`src/rtl/pc_fetch_sequencer.sv`:
```
// Next-PC controller for the ProgramCounter: post-reset hold, sequential fetch, stall, redirect and wrap.
// Optional macro PC_REDIRECT_BUFFER_EN: buffer a redirect that arrives while stalled until the stall lifts.
module pc_fetch_sequencer #(
  parameter logic [31:0] MAX_ADDR    = 32'd248,
  parameter logic [31:0] RESET_VEC   = 32'd0,
  parameter int unsigned HOLD_CYCLES = 1,
  parameter int unsigned CNT_W       = 16
) (
  input  logic             Clock,
  input  logic             Reset,
  input  logic [31:0]      PC,
  input  logic             Stall,
  input  logic             BranchTaken,
  input  logic [31:0]      BranchTarget,
  input  logic             Jump,
  input  logic [31:0]      JumpTarget,
  output logic [31:0]      NewPC,
  output logic             WriteEnable,
  output logic             IFFlush,
  output logic             Wrapped,
  output logic             AlignErr,
  output logic [CNT_W-1:0] RedirectCount,
  output logic [1:0]       fsm_state
);

  typedef enum logic [1:0] {
    S_HOLD  = 2'd0,
    S_RUN   = 2'd1,
    S_STALL = 2'd2
  } state_t;

  localparam logic [3:0] HOLD_INIT = 4'(HOLD_CYCLES);

  state_t      state_q, state_d;
  logic [3:0]  hold_q, hold_d;
  logic        live_redirect;
  logic [31:0] live_target;
  logic        redirect_acc;
  logic [31:0] redir_target;
  logic        do_write;
  logic [31:0] cand;
  logic        wrap_hit;
  logic        align_hit;

`ifdef PC_REDIRECT_BUFFER_EN
  logic        pend_q, pend_d;
  logic [31:0] pend_tgt_q, pend_tgt_d;
`endif

  assign fsm_state = state_q;

  // Handshake: WriteEnable qualifies NewPC in the same cycle; the PC register loads on the next edge.
  always_comb begin
    state_d       = state_q;
    hold_d        = hold_q;
    live_redirect = Jump | BranchTaken;
    live_target   = Jump ? JumpTarget : BranchTarget;
    redirect_acc  = 1'b0;
    redir_target  = 32'd0;
    do_write      = 1'b0;
`ifdef PC_REDIRECT_BUFFER_EN
    pend_d        = pend_q;
    pend_tgt_d    = pend_tgt_q;
`endif
    case (state_q)
      S_HOLD: begin
        if (hold_q <= 4'd1) begin
          hold_d  = 4'd0;
          state_d = S_RUN;
        end else begin
          hold_d = hold_q - 4'd1;
        end
      end
      S_RUN: begin
        if (live_redirect) begin
          redirect_acc = 1'b1;
          redir_target = live_target;
          do_write     = 1'b1;
        end else if (Stall) begin
          state_d = S_STALL;
        end else begin
          do_write = 1'b1;
        end
      end
      S_STALL: begin
`ifdef PC_REDIRECT_BUFFER_EN
        if (Stall) begin
          if (live_redirect) begin
            pend_d     = 1'b1;
            pend_tgt_d = live_target;
          end
        end else begin
          state_d = S_RUN;
          pend_d  = 1'b0;
          // A live redirect in the release cycle supersedes the buffered one.
          if (live_redirect) begin
            redirect_acc = 1'b1;
            redir_target = live_target;
            do_write     = 1'b1;
          end else if (pend_q) begin
            redirect_acc = 1'b1;
            redir_target = pend_tgt_q;
            do_write     = 1'b1;
          end
        end
`else
        if (live_redirect) begin
          redirect_acc = 1'b1;
          redir_target = live_target;
          do_write     = 1'b1;
          state_d      = S_RUN;
        end else if (!Stall) begin
          state_d = S_RUN;
        end
`endif
      end
      default: state_d = S_HOLD;
    endcase

    cand = redirect_acc ? {redir_target[31:2], 2'b00} : PC + 32'd4;
    align_hit = redirect_acc & (redir_target[1:0] != 2'b00);

    WriteEnable = do_write;
    wrap_hit    = 1'b0;
    if (state_q == S_HOLD) begin
      NewPC = RESET_VEC;
    end else if (do_write && (cand > MAX_ADDR)) begin
      NewPC    = RESET_VEC;
      wrap_hit = 1'b1;
    end else if (do_write) begin
      NewPC = cand;
    end else begin
      NewPC = PC;
    end
  end

  always_ff @(posedge Clock or posedge Reset) begin
    if (Reset) begin
      state_q       <= S_HOLD;
      hold_q        <= HOLD_INIT;
      IFFlush       <= 1'b0;
      Wrapped       <= 1'b0;
      AlignErr      <= 1'b0;
      RedirectCount <= '0;
    end else begin
      state_q  <= state_d;
      hold_q   <= hold_d;
      IFFlush  <= redirect_acc;
      Wrapped  <= wrap_hit;
      AlignErr <= AlignErr | align_hit;
      if (redirect_acc && (RedirectCount != {CNT_W{1'b1}}))
        RedirectCount <= RedirectCount + CNT_W'(1);
    end
  end

`ifdef PC_REDIRECT_BUFFER_EN
  always_ff @(posedge Clock or posedge Reset) begin
    if (Reset) begin
      pend_q     <= 1'b0;
      pend_tgt_q <= 32'd0;
    end else begin
      pend_q     <= pend_d;
      pend_tgt_q <= pend_tgt_d;
    end
  end
`endif

endmodule

```
`config.mk`:
```
export PLATFORM = asap7
export DESIGN_NAME = pc_fetch_sequencer
export DESIGN_NICKNAME = d
export VERILOG_FILES = /design/src/rtl/pc_fetch_sequencer.sv
export SDC_FILE = /design/constraint.sdc
export NUM_CORES = 1
export LEC_CHECK = 0
export BUFFER_PORTS_ARGS = -buffer_cell BUFx2_ASAP7_75t_R
export CAP_MARGIN = 15
export CORE_ASPECT_RATIO = 1.4
export CORE_UTILIZATION = 35
export CORNER = TC
export DETAILED_ROUTE_END_ITERATION = 7
export PLACE_DENSITY = 0.69
export RECOVER_POWER = 50
export SYNTH_ARGS = -nofsm -noshare
export SYNTH_HDL_FRONTEND = slang
export SYNTH_SLANG_ARGS = --single-unit
```
`constraint.sdc`:
```
# times in ps, capacitances in fF
create_clock -name Clock -period 450 [get_ports Clock]
set_clock_uncertainty 5 [all_clocks]
set_input_delay 45 -clock Clock [delete_from_list [all_inputs] [get_ports Clock]]
set_output_delay 45 -clock Clock [all_outputs]
set_load 10 [all_outputs]
```
-- Word level (Yosys, flattened, before mapping)
Cells that the tools add are included.
- add/subtract/negate cells: 3
- $lt $le $gt $ge: 2
- equality and inequality tests: 7
- mux-type cells: 21
- bitwise operators: 3
- reductions and logical operators: 6
- operators with widths (cell ; number):
    32-bit 2-to-1 mux ; 7
    32-bit by 3-bit adder with 32-bit output (second input constant) ; 1
    32-bit by 8-bit > comparator with 1-bit output (second input constant) ; 1
    16-bit by 1-bit adder with 16-bit output (second input constant) ; 1
    16-bit inequality test (second input constant) ; 1
    2-bit 2-to-1 mux ; 5
    1-bit 2-to-1 mux ; 6
    2-bit inequality test (second input constant) ; 3
    2-bit one-hot mux with 3 select lines ; 1
    4-bit by 1-bit <= comparator with 1-bit output (second input constant) ; 1
    4-bit 2-to-1 mux ; 1
    4-bit AND reduction ; 1
    4-bit by 1-bit subtractor with 4-bit output (second input constant) ; 1
    3-bit inequality test (second input constant) ; 1
    2-bit by 1-bit == test with 1-bit output (second input constant) ; 1
    2-bit == test (second input constant) ; 1
    1-bit logical AND ; 2
    2-bit zero test ; 1
    1-bit bitwise OR ; 2
    1-bit one-hot mux with 2 select lines ; 1
    2-bit nonzero test ; 1
    2-bit OR reduction ; 1
    1-bit bitwise AND ; 1
- register bits after elaboration: 25
- input bits: 101
- output and inout port bits: 54
- logic and storage cells: 48

-- Depth between registers and ports, before layout
Gate-level depths: netlist (run 1).
- depth after elaboration: 8
- mapped depth: 12
- mapped depth without buffers: 9

-- Worst setup path before layout (run 1)
Ideal clock, no wire load.
- path type: register to output
- from: register state_q[0], in the netlist fsm_state[0]
- to: output port NewPC[5]
- data arrival time: 402.7 ps
- slack: -2.7 ps
- stages on the path, launching flop included: 10
- cells stage by stage: DFFASRHQNx1 XNOR2x1 OR2x2 BUFx4f BUFx2 AND2x2 INVx1 OA211x2 AO21x1 AND2x2
- RTL lines (item ; line ; RTL):
    from (decl) ; 34 ; state_t state_q, state_d;
    from (signal assigned) ; 146 ; state_q <= state_d;
    2-bit == test / 2-bit by 1-bit == test with 1-bit output (equally long branches) ; 65 ; case (state_q)
    1-bit one-hot mux with 2 select lines (*) ; 65 ;
    named net WriteEnable ; 18 ; output logic WriteEnable,
    32-bit 2-to-1 mux / 1-bit logical AND (equally long branches) ; 130, 127 ;
    32-bit 2-to-1 mux (*) ; 127 ; end else if (do_write && (cand > MAX_ADDR)) begin
    32-bit 2-to-1 mux (*) ; 125 ; if (state_q == S_HOLD) begin
    to (decl) ; 17 ; output logic [31:0] NewPC,
Mark *: on every way through the listed nets, which the timed path passes. The rest lies on a longest branch.

-- Worst setup path after layout (run 1)
- from: register state_q[0], in the netlist fsm_state[0]
- to: output port NewPC[2]
- longest elaborated chain between the ends: 8
- ends and longest elaborated chain (item ; line ; RTL):
    2-bit == test / 2-bit by 1-bit == test with 1-bit output (equally long branches) ; 65 ;
    2-bit OR reduction (no line) ; - ;
    1-bit 2-to-1 mux / 32-bit 2-to-1 mux (equally long branches) ; - ;
    32-bit 2-to-1 mux ; 120 ; cand = redirect_acc ? {redir_target[31:2], 2'b00} : PC + 32'd4;
    32-bit by 8-bit > comparator with 1-bit output ; 127 ;
    1-bit logical AND ; 127 ;
    32-bit 2-to-1 mux ; 127 ;
    32-bit 2-to-1 mux (*) ; 125 ;
Every way passes the cells marked *; elsewhere a longest branch is shown, timed or not.

==> flow_metrics.py, run 1 <==
metrics = {
    "floorplanning": {
        "fp-row-count": 47,
        "die_h_um": 14.8,
        "core_um2": 115,
        "die_area_um2": 164,
        "die_w_um": 11.1,
        "initial_utilization_pct": 35.4,
        "io_pins": 155,
    },
    "cts": {
        "cts_made_buffers": 3,
        "cts_tree": "done",
        "hold_buffers": 0,
        "htree_num_levels": 1,
        "clkLatencyLatePin_ps": 54,
        "clockBufferDepth": 2,
        "root_buffer": "BUFx4",
        "clkSinkCount": 25,
        "path_clk_slew_ps": 26,
    },
    "synth": {
        "yosysTopAreaCell": "DFFASRHQNx1",
        "yosysWarningCount": 1,
        "ys_ff_latch": 25,
        "syn_avg_cell_area_um2": 0.120,
        "synthCells": 341,
        "synth.distinct_cells": 35,
        "seq_area_frac_synth_pct": 23.2,
        "synth_area_um2": 40.8,
        "synth_top_cells_by_area": "DFFASRHQNx1, AND2x2, XNOR2x2",
        "synth_top_cell_area_share_pct": 23.2,
    },
    "drt": {
        "drc": 0,
        "wl_per_cell_um": 1.87,
        "wl_m2_um": 362,
        "dr_wl_m4_um": 127,
        "via_per_inst": 6.36,
        "first_pass_iters": 4,
        "wl_mm": 1.19,
        "wl_m3_um": 621,
        "drtIter0Drc": 92,
        "ant_nets": 0,
        "via_count": 4023,
    },
    "place": {
        "place_area_um2": 56.4,
        "dpl.hpwl_mm": 1.03,
        "port_buffers": 154,
        "place_congestion": 0.566,
    },
    "critical_path": {
        "critPathMaxFanout": 8,
        "critPathKind": "reg -> out",
        "endpoint_kind": "output port",
        "cp_data_arrival_time_ps": 408,
        "worst_ep_required_time_ps": 400,
        "cp-start-kind": "flip-flop",
        "critPathLaunch": "fsm_state[0]$_DFFE_PP0P_",
        "r2r-start": "RedirectCount[3]$_DFFE_PP0P_",
    },
    "layout": {
        "final_net_count": 641,
        "drive_above_1_share_pct": 56.0,
        "diodes": 0,
        "area_delta_synth_final_pct": 42.5,
        "regArea_um2": 9.48,
        "finalInstanceArea_um2": 58.1,
        "nFillCells": 676,
        "multi_input_area_um2": 27.8,
        "final_common_cell": "BUFx2",
        "layout_common_cells": "BUFx2, AND2x2, INVx1",
    },
    "grt": {
        "grt.overflow.total": 0,
        "grt_pass1_wl_mm": 1.84,
        "grt_max_degree": 26,
        "track_usage_pct": 8.51,
        "grt_pass1_vias": 4150,
    },
    "power": {
        "vdd_drop_max_mv": 4.20,
        "p_leak_nw": 49.0,
        "p_per_area_nw_per_um2": 9220,
    },
    "sta": {
        "final.min_clock_period_ps": 458,
        "rsz0062_at_grt": "true",
        "hold_slack_ps": 3.87,
        "finalSetupViolCount": 5,
        "tightestPinTransition_ps": 212,
        "drv_slew": 0,
        "hold_violations": 0,
        "fin_ws_ps": -7.57,
        "period_share_pct": 102,
        "relSlewSlack_pct": 33.6,
        "timing.fmax_ghz": 2.19,
    },
    "outcome": {
        "violations": "negative setup slack",
        "status": "complete, but fails checks",
    },
    "worst_hold_path": {
        "hp-class": "in -> reg",
        "holdCritStartpoint": "Stall",
    },
    "run": {
        "cap_violations": 0,
    },
}
## synth_stat cells, drive strengths merged
cell        n
OR5        14
OA222       1
OA22        1
BUF        16
OA21        6
AO32        4
AOI21       5
AND4       22
DFFASRHQN  25
NAND2      16
AO21       24
NAND3       7
AND5       10
OAI21       7
INV        40
NOR2        4
AND2       50
AOI22       1
AND3       19
TIEHI       1
OR4         7
AO31        3
OA211       6
OR2        10
OR3        13
XNOR2      24
XOR2        4
AO22        1
## critical path, cell delays in order (launching register included)
cell and delay (ps):
DFFASRHQNx1 72, XNOR2x1 30, OR2x2 34, BUFx6f 23, OR2x2 24, AND5x1 26, AOI22x1 15, AND4x2 37
AO31x2 32, OA211x2 33, BUFx6f 23
## registers in the layout, summed over array words and instances, names as in the netlist
name           flops
RedirectCount     16
hold_q             4
fsm_state          2
AlignErr           1
IFFlush            1
Wrapped            1
## area by class of cell
cell class	instances	area share (%)
Clock buffer	4	0.652
Inverter	40	3.11
Multi-Input combinational cell	259	47.9
Sequential cell	25	16.3
Tap cell	94	4.71
Tie cell	25	1.88
Timing Repair Buffer	186	25.5
## routing by layer
metal / global-route usage (%) / vias up / share of wire (%)
M1: - / 1585 / -
M2: 15.3 / 2070 / 31
M3: 19.3 / 277 / 52
M4: 3.34 / 91 / 11
M5: 3.01 / 0 / 6.2
M6: 0 / 0 / 0
M7: 0 / - / 0
## stage by stage
step,TNS (ps),total power [W],utilization (%),setup slack (ps),cells
after CTS,-13.4,0.000536,50.5,-3.14,633
after detailed placement,0,0.000478,49.0,3.48,621
after floorplan,0,0.000396,-,20.3,365
after global routing,-106,0.000551,50.5,-17.6,633
final,-31.3,0.000536,50.5,-7.57,633
after global placement,0,0.000475,49.0,5.20,621
## power by group
| part | total (W) | switching, W | internal (W) |
|---|---|---|---|
| sequential | 0.0000903 | 0.0000146 | 0.0000757 |
| combinational | 0.000412 | 0.000255 | 0.000157 |
| clock | 0.0000339 | 0.0000196 | 0.0000144 |
## cell families after synthesis
family	count (synthesis)	share of synthesized area (%)
compound gates	59	16.1
xor+xnor	28	11.0
buf+inv	56	8.40
flops	25	23.2
other cells	1	0.107
simple gates	172	41.1
## repair_timing
action / CTS / global route
gates cloned: 1 / 0
pin swaps: 8 / 3
resized for setup: 25 / 3
setup buffers: 7 / 0
setup endpoints to repair: 8 / 8
## final timing paths
kind                                                endpoint  slack (ps)  cells past startpoint
worst max register to register  RedirectCount[4]$_DFFE_PP0P_          78                      7
worst max-delay path                                NewPC[2]          -8                     10
worst min register to register         hold_q[3]$_DFFE_PP0P_          54                      1
max in group asynchronous              hold_q[0]$_DFFE_PP1P_         322                      2
min in group asynchronous       RedirectCount[3]$_DFFE_PP0P_          33                      2
worst min-delay path                fsm_state[1]$_DFFE_PP0P_           4                      2
Power figures use the tool's default switching activity.
==> inputs of run 2 (changes only) <==
--- a/config.mk
+++ b/config.mk
@@ -8,3 +8,3 @@
 export BUFFER_PORTS_ARGS = -buffer_cell BUFx2_ASAP7_75t_R
-export CAP_MARGIN = 15
+export CAP_MARGIN = 10
 export CORE_ASPECT_RATIO = 1.4
==> constraint.sdc (replaced) <==
# times in ps, capacitances in fF
create_clock -name Clock -period 450 [get_ports Clock]
set_clock_uncertainty 5 [all_clocks]
set_input_delay 90 -clock Clock [delete_from_list [all_inputs] [get_ports Clock]]
set_output_delay 90 -clock Clock [all_outputs]
set_load 10 [all_outputs]
==> run 2 against run 1 <==
The run still ends with negative setup slack unresolved. Core utilization increased by 5.2 points. Worst hold slack improved by 44 ps. Sequential power about the same. Flip-flop and latch count unchanged.
==> flow_metrics.py, run 2 (same netlist as run 1, synthesis figures left out) <==
metrics = {
    "critical_path": {
        "cpPeakStageDelay_ps": 41,
        "worst_ep_required_time_ps": 355,
        "critPathKind": "in -> out",
        "cp_cell_sequence": "BUFx12f > AND4x2 > AND4x1 > BUFx6f > XNOR2x2 > OA211x2 > AO32x1 > AND4x2 > AO31x2 > OA211x2 > BUFx6f",
        "crit_slowest_cell": "OA211x2",
        "endpoint": "NewPC[7]",
        "worstReg2RegEnd": "RedirectCount[4]$_DFFE_PP0P_",
        "cp-start-kind": "primary input",
        "r2r-start": "RedirectCount[3]$_DFFE_PP0P_",
        "reg2regPathDepth": 7,
        "worst-r2r-setup-slack_ps": 74,
        "critPathMaxFanout": 8,
        "critPathLaunch": "PC[4]",
        "cp_data_arrival_time_ps": 420,
        "endpoint_kind": "output port",
    },
    "cts": {
        "cts_made_buffers": 3,
        "clkLatencyLatePin_ps": 55,
        "path_clk_slew_ps": 25,
        "clockBufferDepth": 2,
        "clkSinkCount": 25,
        "cts_tree": "done",
        "htree_num_levels": 1,
        "root_buffer": "BUFx4",
    },
    "floorplanning": {
        "initial_utilization_pct": 35.4,
        "io_pins": 155,
        "die_h_um": 14.8,
        "core_um2": 115,
        "die_w_um": 11.1,
        "fp-row-count": 47,
        "die_area_um2": 164,
    },
    "layout": {
        "final_common_cell": "BUFx2",
        "largest_reg_flops": 16,
        "top_register": "RedirectCount",
        "nFillCells": 629,
        "final_net_count": 687,
        "drive_above_1_share_pct": 59.7,
        "area_delta_synth_final_pct": 57.2,
        "layout_common_cells": "BUFx2, BUFx3, AND2x2",
        "diodes": 0,
        "finalInstanceArea_um2": 64.1,
    },
    "sta": {
        "rsz0062_at_grt": "true",
        "tightestPinTransition_ps": 211,
        "fin_ws_ps": -65.4,
        "relSlewSlack_pct": 34.0,
        "hold_slack_ps": 48.3,
        "final.min_clock_period_ps": 515,
        "hold_violations": 0,
        "timing.fmax_ghz": 1.94,
        "period_share_pct": 115,
        "finalSetupViolCount": 8,
        "drv_slew": 0,
    },
    "grt": {
        "grt_pass1_wl_mm": 1.99,
        "top_usage_layer": "M3",
        "track_usage_pct": 9.20,
        "grt_max_degree": 26,
        "grt.overflow.total": 0,
        "grtUsagem3_pct": 20.4,
        "grt_util_m2_pct": 16.9,
        "grt_pass1_vias": 4468,
        "use_m4_pct": 3.49,
    },
    "place": {
        "dpl_worst_slack_ps": -84.8,
        "place_area_um2": 61.0,
        "dpl.hpwl_mm": 1.10,
        "port_buffers": 154,
        "place_congestion": 0.569,
    },
    "run": {
        "cap_violations": 0,
    },
    "power": {
        "p_per_area_nw_per_um2": 8840,
        "p_leak_nw": 59.4,
        "vdd_drop_max_mv": 3.69,
    },
    "drt": {
        "drtIter0Drc": 79,
        "ant_nets": 0,
        "via_per_inst": 6.28,
        "wl_mm": 1.25,
        "via_count": 4263,
        "first_pass_iters": 3,
        "wl_per_cell_um": 1.84,
        "drc": 0,
    },
    "outcome": {
        "violations": "negative setup slack",
        "status": "complete, but fails checks",
    },
    "worst_hold_path": {
        "hp-class": "in -> reg",
    },
}
-- run 2: cell types whose count changed in the layout (fill, tap and decap cells not counted), moves of 2 or more --
cell     before  now
BUFx2       150  116
BUFx4f        0    2
BUFx6f       12   18
BUFx3        25   92
BUFx12f       0    4
-- run 2: report_power, final --
part / internal, W / leakage [nW] / switching [W]
sequential: 0.0000757 / 4.26 / 0.0000145
clock: 0.0000214 / 0.665 / 0.0000199
combinational: 0.000176 / 54.4 / 0.000259
total: 0.000273 / 59.4 / 0.000294
-- run 2: per-stage QoR --
stage | cells | power [W] | utilization (%) | setup TNS (ps)
after floorplan | 365 | 0.000396 | - | -379
after global placement | 671 | 0.000501 | 53.0 | -621
after detailed placement | 671 | 0.000504 | 53.0 | -644
final | 679 | 0.000567 | 55.7 | -481
after global routing | 679 | 0.000584 | 55.7 | -538
after CTS | 676 | 0.000556 | 54.5 | -535
-- run 2: worst min path at each step --
stage / end / depth (start not counted) / start / slack, ps
finish: fsm_state[1]$_DFFE_PP0P_ / 2 / Stall / 48
global route: fsm_state[1]$_DFFE_PP0P_ / 2 / Stall / 46
CTS: fsm_state[1]$_DFFE_PP0P_ / 2 / Stall / 47
detailed placement: hold_q[3]$_DFFE_PP0P_ / 1 / hold_q[3]$_DFFE_PP0P_ / 53
global placement: hold_q[3]$_DFFE_PP0P_ / 1 / hold_q[3]$_DFFE_PP0P_ / 54
floorplan: RedirectCount[15]$_DFFE_PP0P_ / 1 / RedirectCount[15]$_DFFE_PP0P_ / 51
-- run 2: layout make-up --
| class | count | area (um^2) | share of cell area (%) |
|---|---|---|---|
| Tie cell | 25 | 1.09 | 1.70 |
| Sequential cell | 25 | 9.48 | 14.8 |
| Inverter | 40 | 1.79 | 2.80 |
| Timing Repair Buffer | 232 | 20.4 | 31.8 |
| Tap cell | 94 | 2.74 | 4.27 |
| Clock buffer | 4 | 0.510 | 0.796 |
| Multi-Input combinational cell | 259 | 28.1 | 43.8 |
-- run 2: worst max-delay path: cells and delay by family --
kind / cells / cell delay (ps)
compound gates: 4 / 132
simple gates: 3 / 100
buf+inv: 3 / 60
xor+xnor: 1 / 34
-- run 2: repair_timing --
item,4_1_cts,5_1_grt
gates cloned,1,0
pin swaps,9,15
hold buffers,0,0
gates resized for setup,43,41
setup endpoints to repair,8,32
setup buffers,0,3
-- run 2: per-layer routing --
layer  part of all wire, %  wire (um)  vias to the layer above
M6                       0          0                        0
M5                     7.2         90                        0
M7                       0          0                        -
M3                      51        642                      325
M1                       -          -                     1677
M4                      11        140                       92
M2                      30        379                     2169
==> inputs of run 3 (changes only) <==
--- a/constraint.sdc
+++ b/constraint.sdc
@@ -5,2 +5,2 @@
 set_output_delay 90 -clock Clock [all_outputs]
-set_load 10 [all_outputs]
+set_load 2 [all_outputs]
==> run 3 against run 2 <==
The run still ends with negative setup slack unresolved. Non-clock buffer count down 4. Wire length down 1.4%. Worst hold slack worse by 1.2 ps. Sequential power barely moved. Global-route usage fell by 0.31 points. Fmax up 0.53%. Sequential share of layout area grew 0.29 points. Worst setup slack improved by 2.7 ps. Final area decreased by 2.0%. Power fell by 25%. Count of clock-buffer cells in the layout stayed put. Critical endpoint unchanged.
==> flow_metrics.py, run 3 (same netlist as run 1, synthesis figures left out) <==
metrics = {
    "sta": {
        "relSlewSlack_pct": 33.4,
        "final.setup.tns_ps": -441,
        "finalSetupViolCount": 8,
        "tightestPinTransition_ps": 213,
        "drv_slew": 0,
        "fin_ws_ps": -62.7,
        "hold_violations": 0,
        "final.min_clock_period_ps": 513,
        "hold_slack_ps": 47.1,
        "rsz0062_at_grt": "true",
        "period_share_pct": 114,
        "timing.fmax_ghz": 1.95,
    },
    "outcome": {
        "violations": "negative setup slack",
        "status": "complete, but fails checks",
    },
    "power": {
        "p_leak_nw": 56.1,
        "p_per_area_nw_per_um2": 6740,
        "vdd_drop_max_mv": 2.45,
    },
    "cts": {
        "root_buffer": "BUFx4",
        "cts_tree": "done",
        "cts_made_buffers": 3,
        "clockBufferDepth": 2,
        "clkLatencyLatePin_ps": 54,
        "clkSinkCount": 25,
        "path_clk_slew_ps": 27,
        "htree_num_levels": 1,
    },
    "place": {
        "place_congestion": 0.561,
        "dpl_worst_slack_ps": -72.7,
        "port_buffers": 154,
        "dpl.hpwl_mm": 1.11,
    },
    "critical_path": {
        "worst_ep_required_time_ps": 355,
        "worstReg2RegEnd": "RedirectCount[4]$_DFFE_PP0P_",
        "critPathKind": "in -> out",
        "endpoint_kind": "output port",
        "reg2regPathDepth": 7,
        "worst-r2r-setup-slack_ps": 79,
        "endpoint": "NewPC[7]",
        "r2r-start": "RedirectCount[3]$_DFFE_PP0P_",
        "critPathLaunch": "PC[3]",
        "cp_data_arrival_time_ps": 418,
        "cp-start-kind": "primary input",
        "critPathMaxFanout": 8,
    },
    "floorplanning": {
        "io_pins": 155,
        "initial_utilization_pct": 35.4,
        "die_w_um": 11.1,
        "die_h_um": 14.8,
        "fp-row-count": 47,
        "core_um2": 115,
        "die_area_um2": 164,
    },
    "layout": {
        "area_delta_synth_final_pct": 54.1,
        "final_common_cell": "BUFx2",
        "drive_above_1_share_pct": 59.2,
        "top_register": "RedirectCount",
        "final_net_count": 683,
        "largest_reg_flops": 16,
        "layout_common_cells": "BUFx2, BUFx3, AND2x2",
        "diodes": 0,
        "utilization_pct": 54.6,
    },
    "grt": {
        "grt_pass1_vias": 4230,
        "grt.overflow.total": 0,
        "grt_pass1_wl_mm": 1.89,
        "grt_max_degree": 26,
        "track_usage_pct": 8.89,
    },
    "run": {
        "cap_violations": 0,
    },
    "drt": {
        "first_pass_iters": 4,
        "drc": 0,
        "drtIter0Drc": 55,
        "via_count": 4121,
        "via_per_inst": 6.11,
        "wl_per_cell_um": 1.83,
        "wl_mm": 1.24,
        "ant_nets": 0,
    },
    "worst_hold_path": {
        "hp-class": "in -> reg",
    },
}
[run 3: cell count changes in the layout (fill, tap and decap cells not counted), sizes merged]
cell,delta
BUF,-4
[run 3: routing by layer]
metal  vias up  track usage (%)  wire length (um)
M7           -                0                 0
M6           0                0                 0
M5           0             2.19                69
M4          76             3.42               112
M3         226             21.9               677
M2        2150             14.9               376
M1        1669                -                 -
[run 3: final cells by class]
type,count,area [um^2]
Timing Repair Buffer,228,19.1
Sequential cell,25,9.48
Inverter,40,1.76
Tie cell,25,1.09
Clock buffer,4,0.510
Tap cell,94,2.74
Multi-Input combinational cell,259,28.2
Fill cell,651,52.2
[run 3: critical path, stage by stage]
cell,delay [ps]
BUFx12f,12
AND4x2,41
AND4x1,41
BUFx6f,23
AND4x1,30
XNOR2x2,35
AO32x1,29
OA21x2,21
AO31x2,31
OA211x2,40
BUFx3,21
[run 3: through the flow]
stage               total power [W]  cell area [um^2]  instances
detailed placement         0.000377              60.7        667
floorplan                  0.000275              42.3        365
CTS                        0.000425              62.6        675
global route               0.000440              62.9        675
finish                     0.000424              62.9        675
global placement           0.000375              60.7        667
[run 3: worst min path at each step]
stage	from	endpoint	slack, ps	depth (start not counted)
finish	Stall	fsm_state[1]$_DFFE_PP0P_	47	2
global route	Stall	fsm_state[1]$_DFFE_PP0P_	45	2
CTS	Stall	fsm_state[1]$_DFFE_PP0P_	47	2
detailed placement	RedirectCount[15]$_DFFE_PP0P_	RedirectCount[15]$_DFFE_PP0P_	54	1
global placement	RedirectCount[15]$_DFFE_PP0P_	RedirectCount[15]$_DFFE_PP0P_	53	1
floorplan	RedirectCount[15]$_DFFE_PP0P_	RedirectCount[15]$_DFFE_PP0P_	51	1
[run 3: what timing repair did]
action	in CTS	in global routing
setup endpoints to repair	8	8
pin swaps	11	6
setup buffers	3	0
gates cloned	1	0
gates resized for setup	39	5
hold buffers	0	0
[run 3: power breakdown]
group          internal (W)  switching (W)  leakage [nW]
Sequential        0.0000757      0.0000144          4.26
Clock             0.0000214      0.0000195         0.665
Combinational      0.000159       0.000134          51.2
Total              0.000256       0.000168          56.1
